## config.mk

```make
export PLATFORM = ihp-sg13g2
export DESIGN_NAME = ram_port_arbiter_flat
export DESIGN_NICKNAME = d
export VERILOG_FILES = /design/src/rtl/ram_port_arbiter_pkg.sv /design/src/rtl/ram_port_arbiter_if.sv /design/src/rtl/ram_port_arbiter_rr_arb2.sv /design/src/rtl/ram_port_arbiter.sv /design/src/flat_wrapper.sv
export SDC_FILE = /design/constraint.sdc
export NUM_CORES = 1
export LEC_CHECK = 0
export ABC_AREA = 1
export BUFFER_PORTS_ARGS = -buffer_cell sg13g2_buf_2
export CORE_ASPECT_RATIO = 1.75
export CORE_UTILIZATION = 53
export CTS_BUF_LIST = sg13g2_buf_8
export DETAILED_ROUTE_END_ITERATION = 8
export GPL_TIMING_DRIVEN = 0
export PLACE_DENSITY_LB_ADDON = 0.12
export SLEW_MARGIN = 20
export SYNTH_ARGS = -nofsm -noshare
export SYNTH_HDL_FRONTEND = slang
export SYNTH_HIERARCHICAL = 1
export SYNTH_SLANG_ARGS = --single-unit
```

## constraint.sdc

```tcl
create_clock -name clk -period 1.3 [get_ports clk]
set_input_delay 0.065 -clock clk [delete_from_list [all_inputs] [get_ports clk]]
set_output_delay 0.065 -clock clk [all_outputs]
set_load 0.005 [all_outputs]
```

## src/rtl/ram_port_arbiter_pkg.sv

```systemverilog
// Shared constants and record types for the two-client RAM port arbiter.
// The widths and depth match the 512x8 memory block behind the arbiter.
package ram_arb_pkg;

  localparam int DATA_W      = 8;
  localparam int ADDR_W      = 10;
  localparam int DEPTH       = 512;
  localparam int NUM_CLIENTS = 2;

  typedef struct packed {
    logic              we;
    logic [ADDR_W-1:0] addr;
    logic [DATA_W-1:0] wdata;
  } cmd_t;

  // owner is a client index; one bit covers both clients
  typedef struct packed {
    logic valid;
    logic owner;
    logic we;
    logic err;
  } stage_t;

  function automatic logic addr_illegal(input logic [ADDR_W-1:0] addr, input int depth);
    return int'(addr) >= depth;
  endfunction

endpackage

```

## src/rtl/ram_port_arbiter_if.sv

```systemverilog
// Client handshakes and memory-side command path of the RAM port arbiter.
// master = clients plus memory, slave = the arbiter.
interface ram_port_arbiter_if #(
  parameter int DATA_W = ram_arb_pkg::DATA_W,
  parameter int ADDR_W = ram_arb_pkg::ADDR_W
);

  logic              req0, req1;
  logic              we0, we1;
  logic [ADDR_W-1:0] addr0, addr1;
  logic [DATA_W-1:0] wdata0, wdata1;
  logic              gnt0, gnt1;
  logic              done0, done1;
  logic              err0, err1;
  logic [DATA_W-1:0] rdata0, rdata1;

  logic              mem_write;
  logic [ADDR_W-1:0] mem_write_address;
  logic [ADDR_W-1:0] mem_read_address;
  logic [DATA_W-1:0] mem_data_in;
  logic [DATA_W-1:0] mem_data_out;

  modport master (
    output req0, req1, we0, we1, addr0, addr1, wdata0, wdata1, mem_data_out,
    input  gnt0, gnt1, done0, done1, err0, err1, rdata0, rdata1,
    input  mem_write, mem_write_address, mem_read_address, mem_data_in
  );

  modport slave (
    input  req0, req1, we0, we1, addr0, addr1, wdata0, wdata1, mem_data_out,
    output gnt0, gnt1, done0, done1, err0, err1, rdata0, rdata1,
    output mem_write, mem_write_address, mem_read_address, mem_data_in
  );

endinterface

```

## src/rtl/ram_port_arbiter_rr_arb2.sv

```systemverilog
// Two-input round-robin grant. The prio pointer names the client that wins
// a tie, and it moves to the other client after every grant.
module rr_arb2
  import ram_arb_pkg::*;
(
  input  logic                   clk,
  input  logic                   rst,
  input  logic [NUM_CLIENTS-1:0] req,
  output logic [NUM_CLIENTS-1:0] gnt
);

  logic prio_q, prio_d;

  // NOTE: every signal written here gets a default first, so no path leaves it unassigned and no latch is inferred.
  always_comb begin
    gnt    = '0;
    prio_d = prio_q;
    if (!rst) begin
      if (req[0] && (!req[1] || !prio_q)) begin
        gnt[0] = 1'b1;
      end else if (req[1]) begin
        gnt[1] = 1'b1;
      end
    end
    if (|gnt) begin
      prio_d = gnt[0];
    end
  end

  // NOTE: reset is synchronous and active-high; it is sampled only on the rising clock edge.
  // NOTE: state is updated with non-blocking assignments so every flop samples pre-edge values.
  always_ff @(posedge clk) begin
    if (rst) begin
      prio_q <= 1'b0;
    end else begin
      prio_q <= prio_d;
    end
  end

endmodule

```

## src/rtl/ram_port_arbiter.sv

```systemverilog
// Shares the single command path of a 512x8 memory between two clients:
// round-robin grant, S1 issue register onto mem_*, S2 response with done/err/rdata.
module ram_port_arbiter
  import ram_arb_pkg::cmd_t, ram_arb_pkg::stage_t, ram_arb_pkg::addr_illegal;
#(
  parameter int DATA_W = ram_arb_pkg::DATA_W,
  parameter int ADDR_W = ram_arb_pkg::ADDR_W,
  parameter int DEPTH  = ram_arb_pkg::DEPTH
) (
  input logic                clk,
  input logic                rst,
  ram_port_arbiter_if.slave  bus
);

  logic [1:0] req_v, gnt_v;
  cmd_t       cmd0, cmd1, sel;
  logic       sel_illegal;

  stage_t s1_q, s1_d;
  stage_t s2_q, s2_d;

  logic              mem_write_q, mem_write_d;
  logic [ADDR_W-1:0] waddr_q, waddr_d;
  logic [ADDR_W-1:0] raddr_q, raddr_d;
  logic [DATA_W-1:0] din_q, din_d;
  logic [DATA_W-1:0] rdata0_q, rdata0_d;
  logic [DATA_W-1:0] rdata1_q, rdata1_d;
  logic              done0, done1, rd_ok;

  assign req_v = {bus.req1, bus.req0};

  rr_arb2 u_arb (
    .clk (clk),
    .rst (rst),
    .req (req_v),
    .gnt (gnt_v)
  );

  assign bus.gnt0 = gnt_v[0];
  assign bus.gnt1 = gnt_v[1];

  always_comb begin
    cmd0        = '{we: bus.we0, addr: bus.addr0, wdata: bus.wdata0};
    cmd1        = '{we: bus.we1, addr: bus.addr1, wdata: bus.wdata1};
    sel         = gnt_v[1] ? cmd1 : cmd0;
    sel_illegal = addr_illegal(sel.addr, DEPTH);
  end

  // Issue stage: rejected or absent commands leave the address/data ports
  // untouched and only drop mem_write, so the array cannot be modified.
  always_comb begin
    s1_d        = '{valid: |gnt_v, owner: gnt_v[1], we: sel.we, err: sel_illegal};
    mem_write_d = 1'b0;
    waddr_d     = waddr_q;
    raddr_d     = raddr_q;
    din_d       = din_q;
    if (|gnt_v && !sel_illegal) begin
      if (sel.we) begin
        mem_write_d = 1'b1;
        waddr_d     = sel.addr;
        din_d       = sel.wdata;
      end else begin
        raddr_d     = sel.addr;
      end
    end
  end

  // Response stage: the memory's read data arrives during the S2 cycle, so it
  // is steered straight to the owner and captured for the hold value.
  always_comb begin
    s2_d     = s1_q;
    done0    = s2_q.valid && !s2_q.owner;
    done1    = s2_q.valid &&  s2_q.owner;
    rd_ok    = !s2_q.we && !s2_q.err;
    rdata0_d = (done0 && rd_ok) ? bus.mem_data_out : rdata0_q;
    rdata1_d = (done1 && rd_ok) ? bus.mem_data_out : rdata1_q;
  end

  assign bus.done0  = done0;
  assign bus.done1  = done1;
  assign bus.err0   = done0 && s2_q.err;
  assign bus.err1   = done1 && s2_q.err;
  assign bus.rdata0 = rdata0_d;
  assign bus.rdata1 = rdata1_d;

  assign bus.mem_write         = mem_write_q;
  assign bus.mem_write_address = waddr_q;
  assign bus.mem_read_address  = raddr_q;
  assign bus.mem_data_in       = din_q;

  always_ff @(posedge clk) begin
    if (rst) begin
      s1_q        <= '0;
      s2_q        <= '0;
      mem_write_q <= 1'b0;
      waddr_q     <= '0;
      raddr_q     <= '0;
      din_q       <= '0;
      rdata0_q    <= '0;
      rdata1_q    <= '0;
    end else begin
      s1_q        <= s1_d;
      s2_q        <= s2_d;
      mem_write_q <= mem_write_d;
      waddr_q     <= waddr_d;
      raddr_q     <= raddr_d;
      din_q       <= din_d;
      rdata0_q    <= rdata0_d;
      rdata1_q    <= rdata1_d;
    end
  end

endmodule

```

## src/flat_wrapper.sv

```systemverilog
// flat-port wrapper written by rule: the top's interface ports become plain ports
module ram_port_arbiter_flat import ram_arb_pkg::cmd_t, ram_arb_pkg::stage_t, ram_arb_pkg::addr_illegal;
#(
  parameter int DATA_W = ram_arb_pkg::DATA_W,
  parameter int ADDR_W = ram_arb_pkg::ADDR_W,
  parameter int DEPTH  = ram_arb_pkg::DEPTH
)
  (clk, rst, bus_req0, bus_req1, bus_we0, bus_we1, bus_addr0, bus_addr1, bus_wdata0, bus_wdata1, bus_mem_data_out, bus_gnt0, bus_gnt1, bus_done0, bus_done1, bus_err0, bus_err1, bus_rdata0, bus_rdata1, bus_mem_write, bus_mem_write_address, bus_mem_read_address, bus_mem_data_in);
  ram_port_arbiter_if #(.DATA_W(DATA_W), .ADDR_W(ADDR_W)) bus_i ();
  input logic clk;
  input logic rst;
  input wire logic [$bits(bus_i.req0)-1:0] bus_req0;
  input wire logic [$bits(bus_i.req1)-1:0] bus_req1;
  input wire logic [$bits(bus_i.we0)-1:0] bus_we0;
  input wire logic [$bits(bus_i.we1)-1:0] bus_we1;
  input wire logic [$bits(bus_i.addr0)-1:0] bus_addr0;
  input wire logic [$bits(bus_i.addr1)-1:0] bus_addr1;
  input wire logic [$bits(bus_i.wdata0)-1:0] bus_wdata0;
  input wire logic [$bits(bus_i.wdata1)-1:0] bus_wdata1;
  input wire logic [$bits(bus_i.mem_data_out)-1:0] bus_mem_data_out;
  output wire logic [$bits(bus_i.gnt0)-1:0] bus_gnt0;
  output wire logic [$bits(bus_i.gnt1)-1:0] bus_gnt1;
  output wire logic [$bits(bus_i.done0)-1:0] bus_done0;
  output wire logic [$bits(bus_i.done1)-1:0] bus_done1;
  output wire logic [$bits(bus_i.err0)-1:0] bus_err0;
  output wire logic [$bits(bus_i.err1)-1:0] bus_err1;
  output wire logic [$bits(bus_i.rdata0)-1:0] bus_rdata0;
  output wire logic [$bits(bus_i.rdata1)-1:0] bus_rdata1;
  output wire logic [$bits(bus_i.mem_write)-1:0] bus_mem_write;
  output wire logic [$bits(bus_i.mem_write_address)-1:0] bus_mem_write_address;
  output wire logic [$bits(bus_i.mem_read_address)-1:0] bus_mem_read_address;
  output wire logic [$bits(bus_i.mem_data_in)-1:0] bus_mem_data_in;
  assign bus_i.req0 = bus_req0;
  assign bus_i.req1 = bus_req1;
  assign bus_i.we0 = bus_we0;
  assign bus_i.we1 = bus_we1;
  assign bus_i.addr0 = bus_addr0;
  assign bus_i.addr1 = bus_addr1;
  assign bus_i.wdata0 = bus_wdata0;
  assign bus_i.wdata1 = bus_wdata1;
  assign bus_i.mem_data_out = bus_mem_data_out;
  assign bus_gnt0 = bus_i.gnt0;
  assign bus_gnt1 = bus_i.gnt1;
  assign bus_done0 = bus_i.done0;
  assign bus_done1 = bus_i.done1;
  assign bus_err0 = bus_i.err0;
  assign bus_err1 = bus_i.err1;
  assign bus_rdata0 = bus_i.rdata0;
  assign bus_rdata1 = bus_i.rdata1;
  assign bus_mem_write = bus_i.mem_write;
  assign bus_mem_write_address = bus_i.mem_write_address;
  assign bus_mem_read_address = bus_i.mem_read_address;
  assign bus_mem_data_in = bus_i.mem_data_in;
  ram_port_arbiter #(.DATA_W(DATA_W), .ADDR_W(ADDR_W), .DEPTH(DEPTH)) u_core (.clk(clk), .rst(rst), .bus(bus_i));
endmodule
```

==> results.json, run 1 <==
{
  "cp.required_ns": 1.36,
  "final_cells": 546,
  "syn_to_final_growth_pct": 41.35,
  "grt_pass1_vias": 2543,
  "syn_area_um2": 5042,
  "finalNetCount": 596,
  "yosys_warnings": 5,
  "rows": 33,
  "cts_root_buf": "buf_8",
  "io_pins": 101,
  "place_ws_ns": -0.6345,
  "dp_hpwl_mm": 9.492,
  "dr.pass1.iters": 4,
  "drt_iter0_markers": 174,
  "ys_ff_latch": 54,
  "antenna_cells": 0,
  "place_area_um2": 6472,
  "grt_overflow": 0,
  "clockBufferDepth": 2,
  "p_clk_share_pct": 23.9,
  "crit_path_start_kind": "flip-flop",
  "synthCells": 345,
  "critPathCaptureType": "flip-flop",
  "nFillCells": 422,
  "viasPerCell": 4.954,
  "status": "completed",
  "peakVddDrop_uv": 5347,
  "wl_metal4_um": 724,
  "timing.slew.headroom_pct": 92.46,
  "switchingPower_mw": 0.6186,
  "maxCapViolCount": 0,
  "p_sw_share_pct": 16.63,
  "slowest_stage": "dfrbpq_2",
  "worst-path-buf-inv": 5,
  "maxSlewViolCount": 0,
  "hold_viol": 0,
  "wire_per_inst_um": 21.90,
  "tightest_slew_ns": 0.1891,
  "min_period_ns": 1.260,
  "dr_wl_metal3_mm": 4.045,
  "cp_cell_sequence": "inv_2 -> a21oi_2 -> buf_2 -> nor2_2 -> a21oi_2 -> buf_8 -> buf_1 -> buf_8 -> nand3_1 -> nand2_1 -> nor2b_1",
  "die_area_um2": 17840,
  "nWellTaps": 0,
  "avgSynthCellArea_um2": 14.62,
  "p_int_mw": 3.102,
  "core_um2": 9161,
  "power_frac_seq_pct": 63.3,
  "clock_skew_ns": 0.003353,
  "clk_transition_reported_paths_ns": 0.03,
  "die-width_um": 108.7,
  "seq_area_um2": 2647,
  "place.port_buffers": 100,
  "setup_viol": 0,
  "combPwrFrac_pct": 12.8,
  "fin_area_um2": 7127,
  "layout_common_cells": "107 x buf_2, 54 x nand2_1, 54 x tiehi, 53 x dfrbpq_1, 40 x inv_1",
  "drc": 0,
  "power.leakage_nw": 175.6,
  "vias": 2705,
  "min_period_over_period_pct": 96.96,
  "crit_family": "buffers and inverters",
  "worst_slack_ns": 0.03950,
  "gp_congestion": 0.5272,
  "arrival_ns": 1.32,
  "initial_core_util_pct": 55.04,
  "antenna_found_initial": 0,
  "postCtsHoldBufs": 0,
  "drv_fanout": 0,
  "htree_num_levels": 3,
  "final_common_cell": "buf_2",
  "dp.cells": 517,
  "multi_input_area_um2": 2027,
  "drive_gt1_share_pct": 30.22,
  "powerDensity_nw_per_um2": 522.1,
  "clock_sinks": 54,
  "grt.total_usage_pct": 9.108,
  "cts_tree": "done",
  "crit_path_max_fanout": 8,
  "insertion_delay_ns": 0.17,
  "grt_pass1_wl_mm": 17.36,
  "grt_max_degree": 9,
  "die_h_um": 164.0,
  "drtAntennaViolNets": 0,
  "hold_path_class": "primary input to flip-flop",
  "synthDistinctLibCells": 24,
  "max_freq_mhz": 793.3,
  "wl_mm": 11.96,
  "ys_seq_area_share_pct": 52.46,
  "numCtsBuffers": 9,
  "wl_metal2_mm": 7.190,
  "crit_path_max_incr_delay_ns": 0.20,
  "setup.worst_path.class": "flip-flop to flip-flop"
}
==> per-layer routing <==
layer   GRT usage [%]  share of wire (%)
Metal2          27.80                 60
Metal3          10.81                 34
Metal4         0.5533                6.1
Metal5              0                  0
==> Yosys cell counts (all sizes together) <==
master / number / area [µm²]
nor3: 1 / 9.072
a21oi: 20 / 186.9
inv: 42 / 235.9
and2: 8 / 72.58
dfrbpq: 54 / 2645
and3: 2 / 25.40
nor2b: 32 / 297.6
tiehi: 2 / 14.52
o21ai: 9 / 81.65
nand2: 64 / 482.6
nand3: 26 / 235.9
buf: 17 / 165.1
nor2: 41 / 301.2
nand2b: 27 / 288.5
==> worst register-to-register path, stage by stage, from the launching register on <==
cell	delay (ns)
dfrbpq_2	0.20
inv_2	0.03
a21oi_2	0.12
buf_2	0.12
nor2_2	0.05
a21oi_2	0.09
buf_8	0.10
buf_1	0.14
buf_8	0.12
nand3_1	0.10
nand2_1	0.05
nor2b_1	0.03
==> power by group through the flow <==
stage	combinational [mW]	sequential, mW	clock, mW
global placement	0.359	2.37	0
global route	0.517	2.36	0.968
detailed placement	0.390	2.38	0
finish	0.475	2.36	0.890
floorplan	0.222	2.37	0
CTS	0.415	2.36	0.915
==> cell type report <==
type,count,area share [%]
Buffer,16,2.495
Clock buffer,9,2.979
Clock inverter,2,0.1527
Inverter,42,3.360
Multi-Input combinational cell,230,28.44
Sequential cell,54,37.14
Tie cell,54,5.499
Timing Repair Buffer,139,19.93
==> per-stage QoR <==
| step | util (%) | power [mW] | hold slack [ns] | setup TNS, ns |
|---|---|---|---|---|
| 3_5_place_dp | 70.65 | 2.766 | 0.2478 | -10.91 |
| 2_1_floorplan | - | 2.594 | 0.1807 | 0 |
| 6_report | 77.80 | 3.721 | 0.1015 | 0 |
| 3_3_place_gp | 69.06 | 2.732 | 0.2478 | -0.3927 |
| 5_1_grt | 77.80 | 3.844 | 0.08125 | -0.09206 |
| 4_1_cts | 74.53 | 3.685 | 0.08250 | -0.003441 |
==> cell families after synthesis <==
group,Yosys count,share of synthesized area [%]
compound gates,29,5.326
buf+inv,59,7.953
flops,54,52.46
other cells,2,0.2879
simple gates,201,33.97
==> path summary, 6_finish.rpt <==
check        cells after the start                         to  slack (ns)           startpoint
max                             11  u_core/bus.mem_data_in[5]        0.04  u_core/u_arb/prio_q
min                              3             u_core/s1_q[0]        0.10         bus_addr0[9]
max reg2reg                     11  u_core/bus.mem_data_in[5]        0.04  u_core/u_arb/prio_q
min reg2reg                      1             u_core/s2_q[0]        0.26       u_core/s1_q[0]
==> flip-flops by register name (all words and copies together) (netlist names) <==
| signal | cells |
|---|---|
| u_core/bus.mem_write | 1 |
| u_core/s2_q | 4 |
| u_core/bus.mem_read_address | 10 |
| u_core/bus.mem_data_in | 8 |
| u_core/rdata0_q | 8 |
| u_core/s1_q | 4 |
| u_core/rdata1_q | 8 |
| u_core/u_arb/prio_q | 1 |
| u_core/bus.mem_write_address | 10 |
==> timing repair <==
action,4_1_cts,5_1_grt
gates cloned,0,0
setup endpoints to repair,42,38
resized for setup,27,35
hold endpoints to repair,0,0
setup buffers,6,13
pin swaps,1,7
(Power assumes the default switching activity.)
==> run 2, diff against run 1 <==
--- a/config.mk
+++ b/config.mk
@@ -13,6 +13,7 @@
 export DETAILED_ROUTE_END_ITERATION = 8
 export GPL_TIMING_DRIVEN = 0
 export PLACE_DENSITY_LB_ADDON = 0.12
+export SETUP_SLACK_MARGIN = 0.5
 export SLEW_MARGIN = 20
 export SYNTH_ARGS = -nofsm -noshare
 export SYNTH_HDL_FRONTEND = slang
==> constraint.sdc (replaced) <==
create_clock -name clk -period 1.4 [get_ports clk]
set_input_delay 0.07 -clock clk [delete_from_list [all_inputs] [get_ports clk]]
set_output_delay 0.07 -clock clk [all_outputs]
set_load 0.005 [all_outputs]
==> run 2 against run 1 <==
Compared with the run above:
- core utilization increased by 8.6 points
- first-iteration DRC count up 66%
- clock skew is 0.0012 ns higher
- via count rose by 16%
- global-route usage up 1.0 points
- register-to-register slack hardly changed
- worst hold slack better by 0.026 ns
- critical path depth is 2 higher
- sequential power shrank 7%
- critical path type unchanged
- largest power group unchanged
==> results.json, run 2 (synthesis results as in run 1) <==
{
  "grt.total_usage_pct": 10.13,
  "power.leakage_nw": 157.1,
  "nFillCells": 292,
  "syn_to_final_growth_pct": 57.03,
  "combPwrFrac_pct": 14.4,
  "clk_transition_reported_paths_ns": 0.03,
  "cp_cell_sequence": "inv_2 -> a21oi_2 -> buf_4 -> buf_8 -> buf_1 -> buf_8 -> buf_8 -> buf_8 -> nand2_1 -> o21ai_1 -> nand3_1 -> nand2_1 -> nor2b_1",
  "grt_pass1_vias": 2831,
  "crit_path_max_incr_delay_ns": 0.21,
  "powerDensity_nw_per_um2": 451.7,
  "numCtsBuffers": 9,
  "postCtsHoldBufs": 0,
  "tightest_slew_ns": 0.2010,
  "rsz0062_at_grt": "yes",
  "final_common_cell": "buf_2",
  "antenna_found_initial": 0,
  "core_um2": 9161,
  "dp_hpwl_mm": 9.173,
  "grt_max_degree": 9,
  "cp_common_cell": "buf_8",
  "min_period_over_period_pct": 96.99,
  "maxCapViolCount": 0,
  "seq_area_um2": 2651,
  "drc": 0,
  "dr.pass1.iters": 5,
  "die_area_um2": 17840,
  "p_int_mw": 2.935,
  "hold_path_class": "primary input to flip-flop",
  "min_period_ns": 1.358,
  "switchingPower_mw": 0.6418,
  "grt_overflow": 0,
  "rows": 33,
  "drt_iter0_markers": 288,
  "place.port_buffers": 100,
  "multi_input_area_um2": 2161,
  "worst-path-buf-inv": 7,
  "die-width_um": 108.7,
  "vias": 3134,
  "wl_metal2_mm": 8.669,
  "viasPerCell": 5.267,
  "hold_viol": 0,
  "worst_slack_ns": 0.04217,
  "setup.worst_path.class": "flip-flop to flip-flop",
  "nWellTaps": 0,
  "max_freq_mhz": 736.5,
  "cp.required_ns": 1.46,
  "crit_family": "buffers and inverters",
  "finalPower_mw": 3.577,
  "cts_root_buf": "buf_8",
  "layout_common_cells": "112 x buf_2, 57 x buf_1, 54 x nand2_1, 54 x tiehi, 51 x dfrbpq_1",
  "arrival_ns": 1.42,
  "antenna_cells": 0,
  "initial_core_util_pct": 55.04,
  "crit_path_start_kind": "flip-flop",
  "p_clk_share_pct": 24.3,
  "die_h_um": 164.0,
  "clock_sinks": 54,
  "setup_viol": 0,
  "critPathCaptureType": "flip-flop",
  "crit_path_max_fanout": 8,
  "clock_skew_ns": 0.004563,
  "p_sw_share_pct": 17.94,
  "status": "completed",
  "cts_tree": "done",
  "io_pins": 101,
  "power_frac_seq_pct": 61.2,
  "timing.slew.headroom_pct": 91.98,
  "insertion_delay_ns": 0.17,
  "wl_mm": 14.89,
  "wl_metal4_mm": 1.446,
  "maxSlewViolCount": 0,
  "peakVddDrop_uv": 8729,
  "drv_fanout": 0,
  "grt_pass1_wl_mm": 19.37,
  "slowest_stage": "dfrbpq_2",
  "gp_congestion": 0.5340,
  "finalNetCount": 640,
  "tns_ns": 0,
  "place_ws_ns": -0.4010,
  "dr_wl_metal3_mm": 4.773,
  "htree_num_levels": 3,
  "drive_gt1_share_pct": 37.14,
  "wire_per_inst_um": 25.03,
  "drtAntennaViolNets": 0,
  "clockBufferDepth": 2
}
==> run 2: cell type report <==
type / instances / share of cell area, %
repair buffers: 182 / 24.52
tie cells: 54 / 4.950
flip-flops and latches: 54 / 33.48
multi-input cells: 230 / 27.29
clock buffers: 9 / 2.681
inverters: 42 / 3.208
plain buffers: 17 / 3.391
clock inverters: 7 / 0.4812
==> run 2: per-layer routing <==
layer / up-vias / GRT usage, % / part of all wire (%)
Metal1: 1534 / - / -
Metal2: 1400 / 30.79 / 58
Metal3: 198 / 11.62 / 32
Metal4: 2 / 1.300 / 9.7
Metal5: - / 0 / 0.027
==> run 2: power by group through the flow <==
stage / clock, mW / combinational (mW) / sequential, mW
floorplan: 0 / 0.210 / 2.20
global placement: 0 / 0.338 / 2.20
detailed placement: 0 / 0.365 / 2.21
CTS: 0.879 / 0.465 / 2.19
global route: 0.934 / 0.557 / 2.19
finish: 0.871 / 0.516 / 2.19
==> run 2: path summary, 6_finish.rpt <==
check | from | end | slack [ns] | cells past startpoint
worst max-delay path | u_core/u_arb/prio_q | u_core/bus.mem_write_address[3] | 0.04 | 13
worst min-delay path | rst | u_core/u_arb/prio_q | 0.13 | 4
worst max register to register | u_core/u_arb/prio_q | u_core/bus.mem_write_address[3] | 0.04 | 13
worst min register to register | u_core/s1_q[0] | u_core/s2_q[0] | 0.26 | 1
==> run 2: timing repair <==
| item | 4_1_cts | 5_1_grt |
|---|---|---|
| pin swaps | 14 | 26 |
| setup buffers | 39 | 23 |
| setup endpoints to repair | 63 | 61 |
| resized for setup | 88 | 37 |
==> run 2: worst register-to-register path, stage by stage (launching register included) <==
cell	delay, ns
dfrbpq_2	0.21
inv_2	0.04
a21oi_2	0.12
buf_4	0.13
buf_8	0.07
buf_1	0.08
buf_8	0.08
buf_8	0.07
buf_8	0.07
nand2_1	0.05
o21ai_1	0.06
nand3_1	0.15
nand2_1	0.08
nor2b_1	0.04
==> run 2: through the flow <==
step	utilization (%)	instance area [µm²]	instances	hold slack, ns
2_1_floorplan	-	5447	397	0.1848
3_3_place_gp	69.36	6354	497	0.2481
3_5_place_dp	70.94	6499	517	0.2511
4_1_cts	82.81	7586	572	0.09199
5_1_grt	86.43	7918	595	0.1234
6_report	86.43	7918	595	0.1278
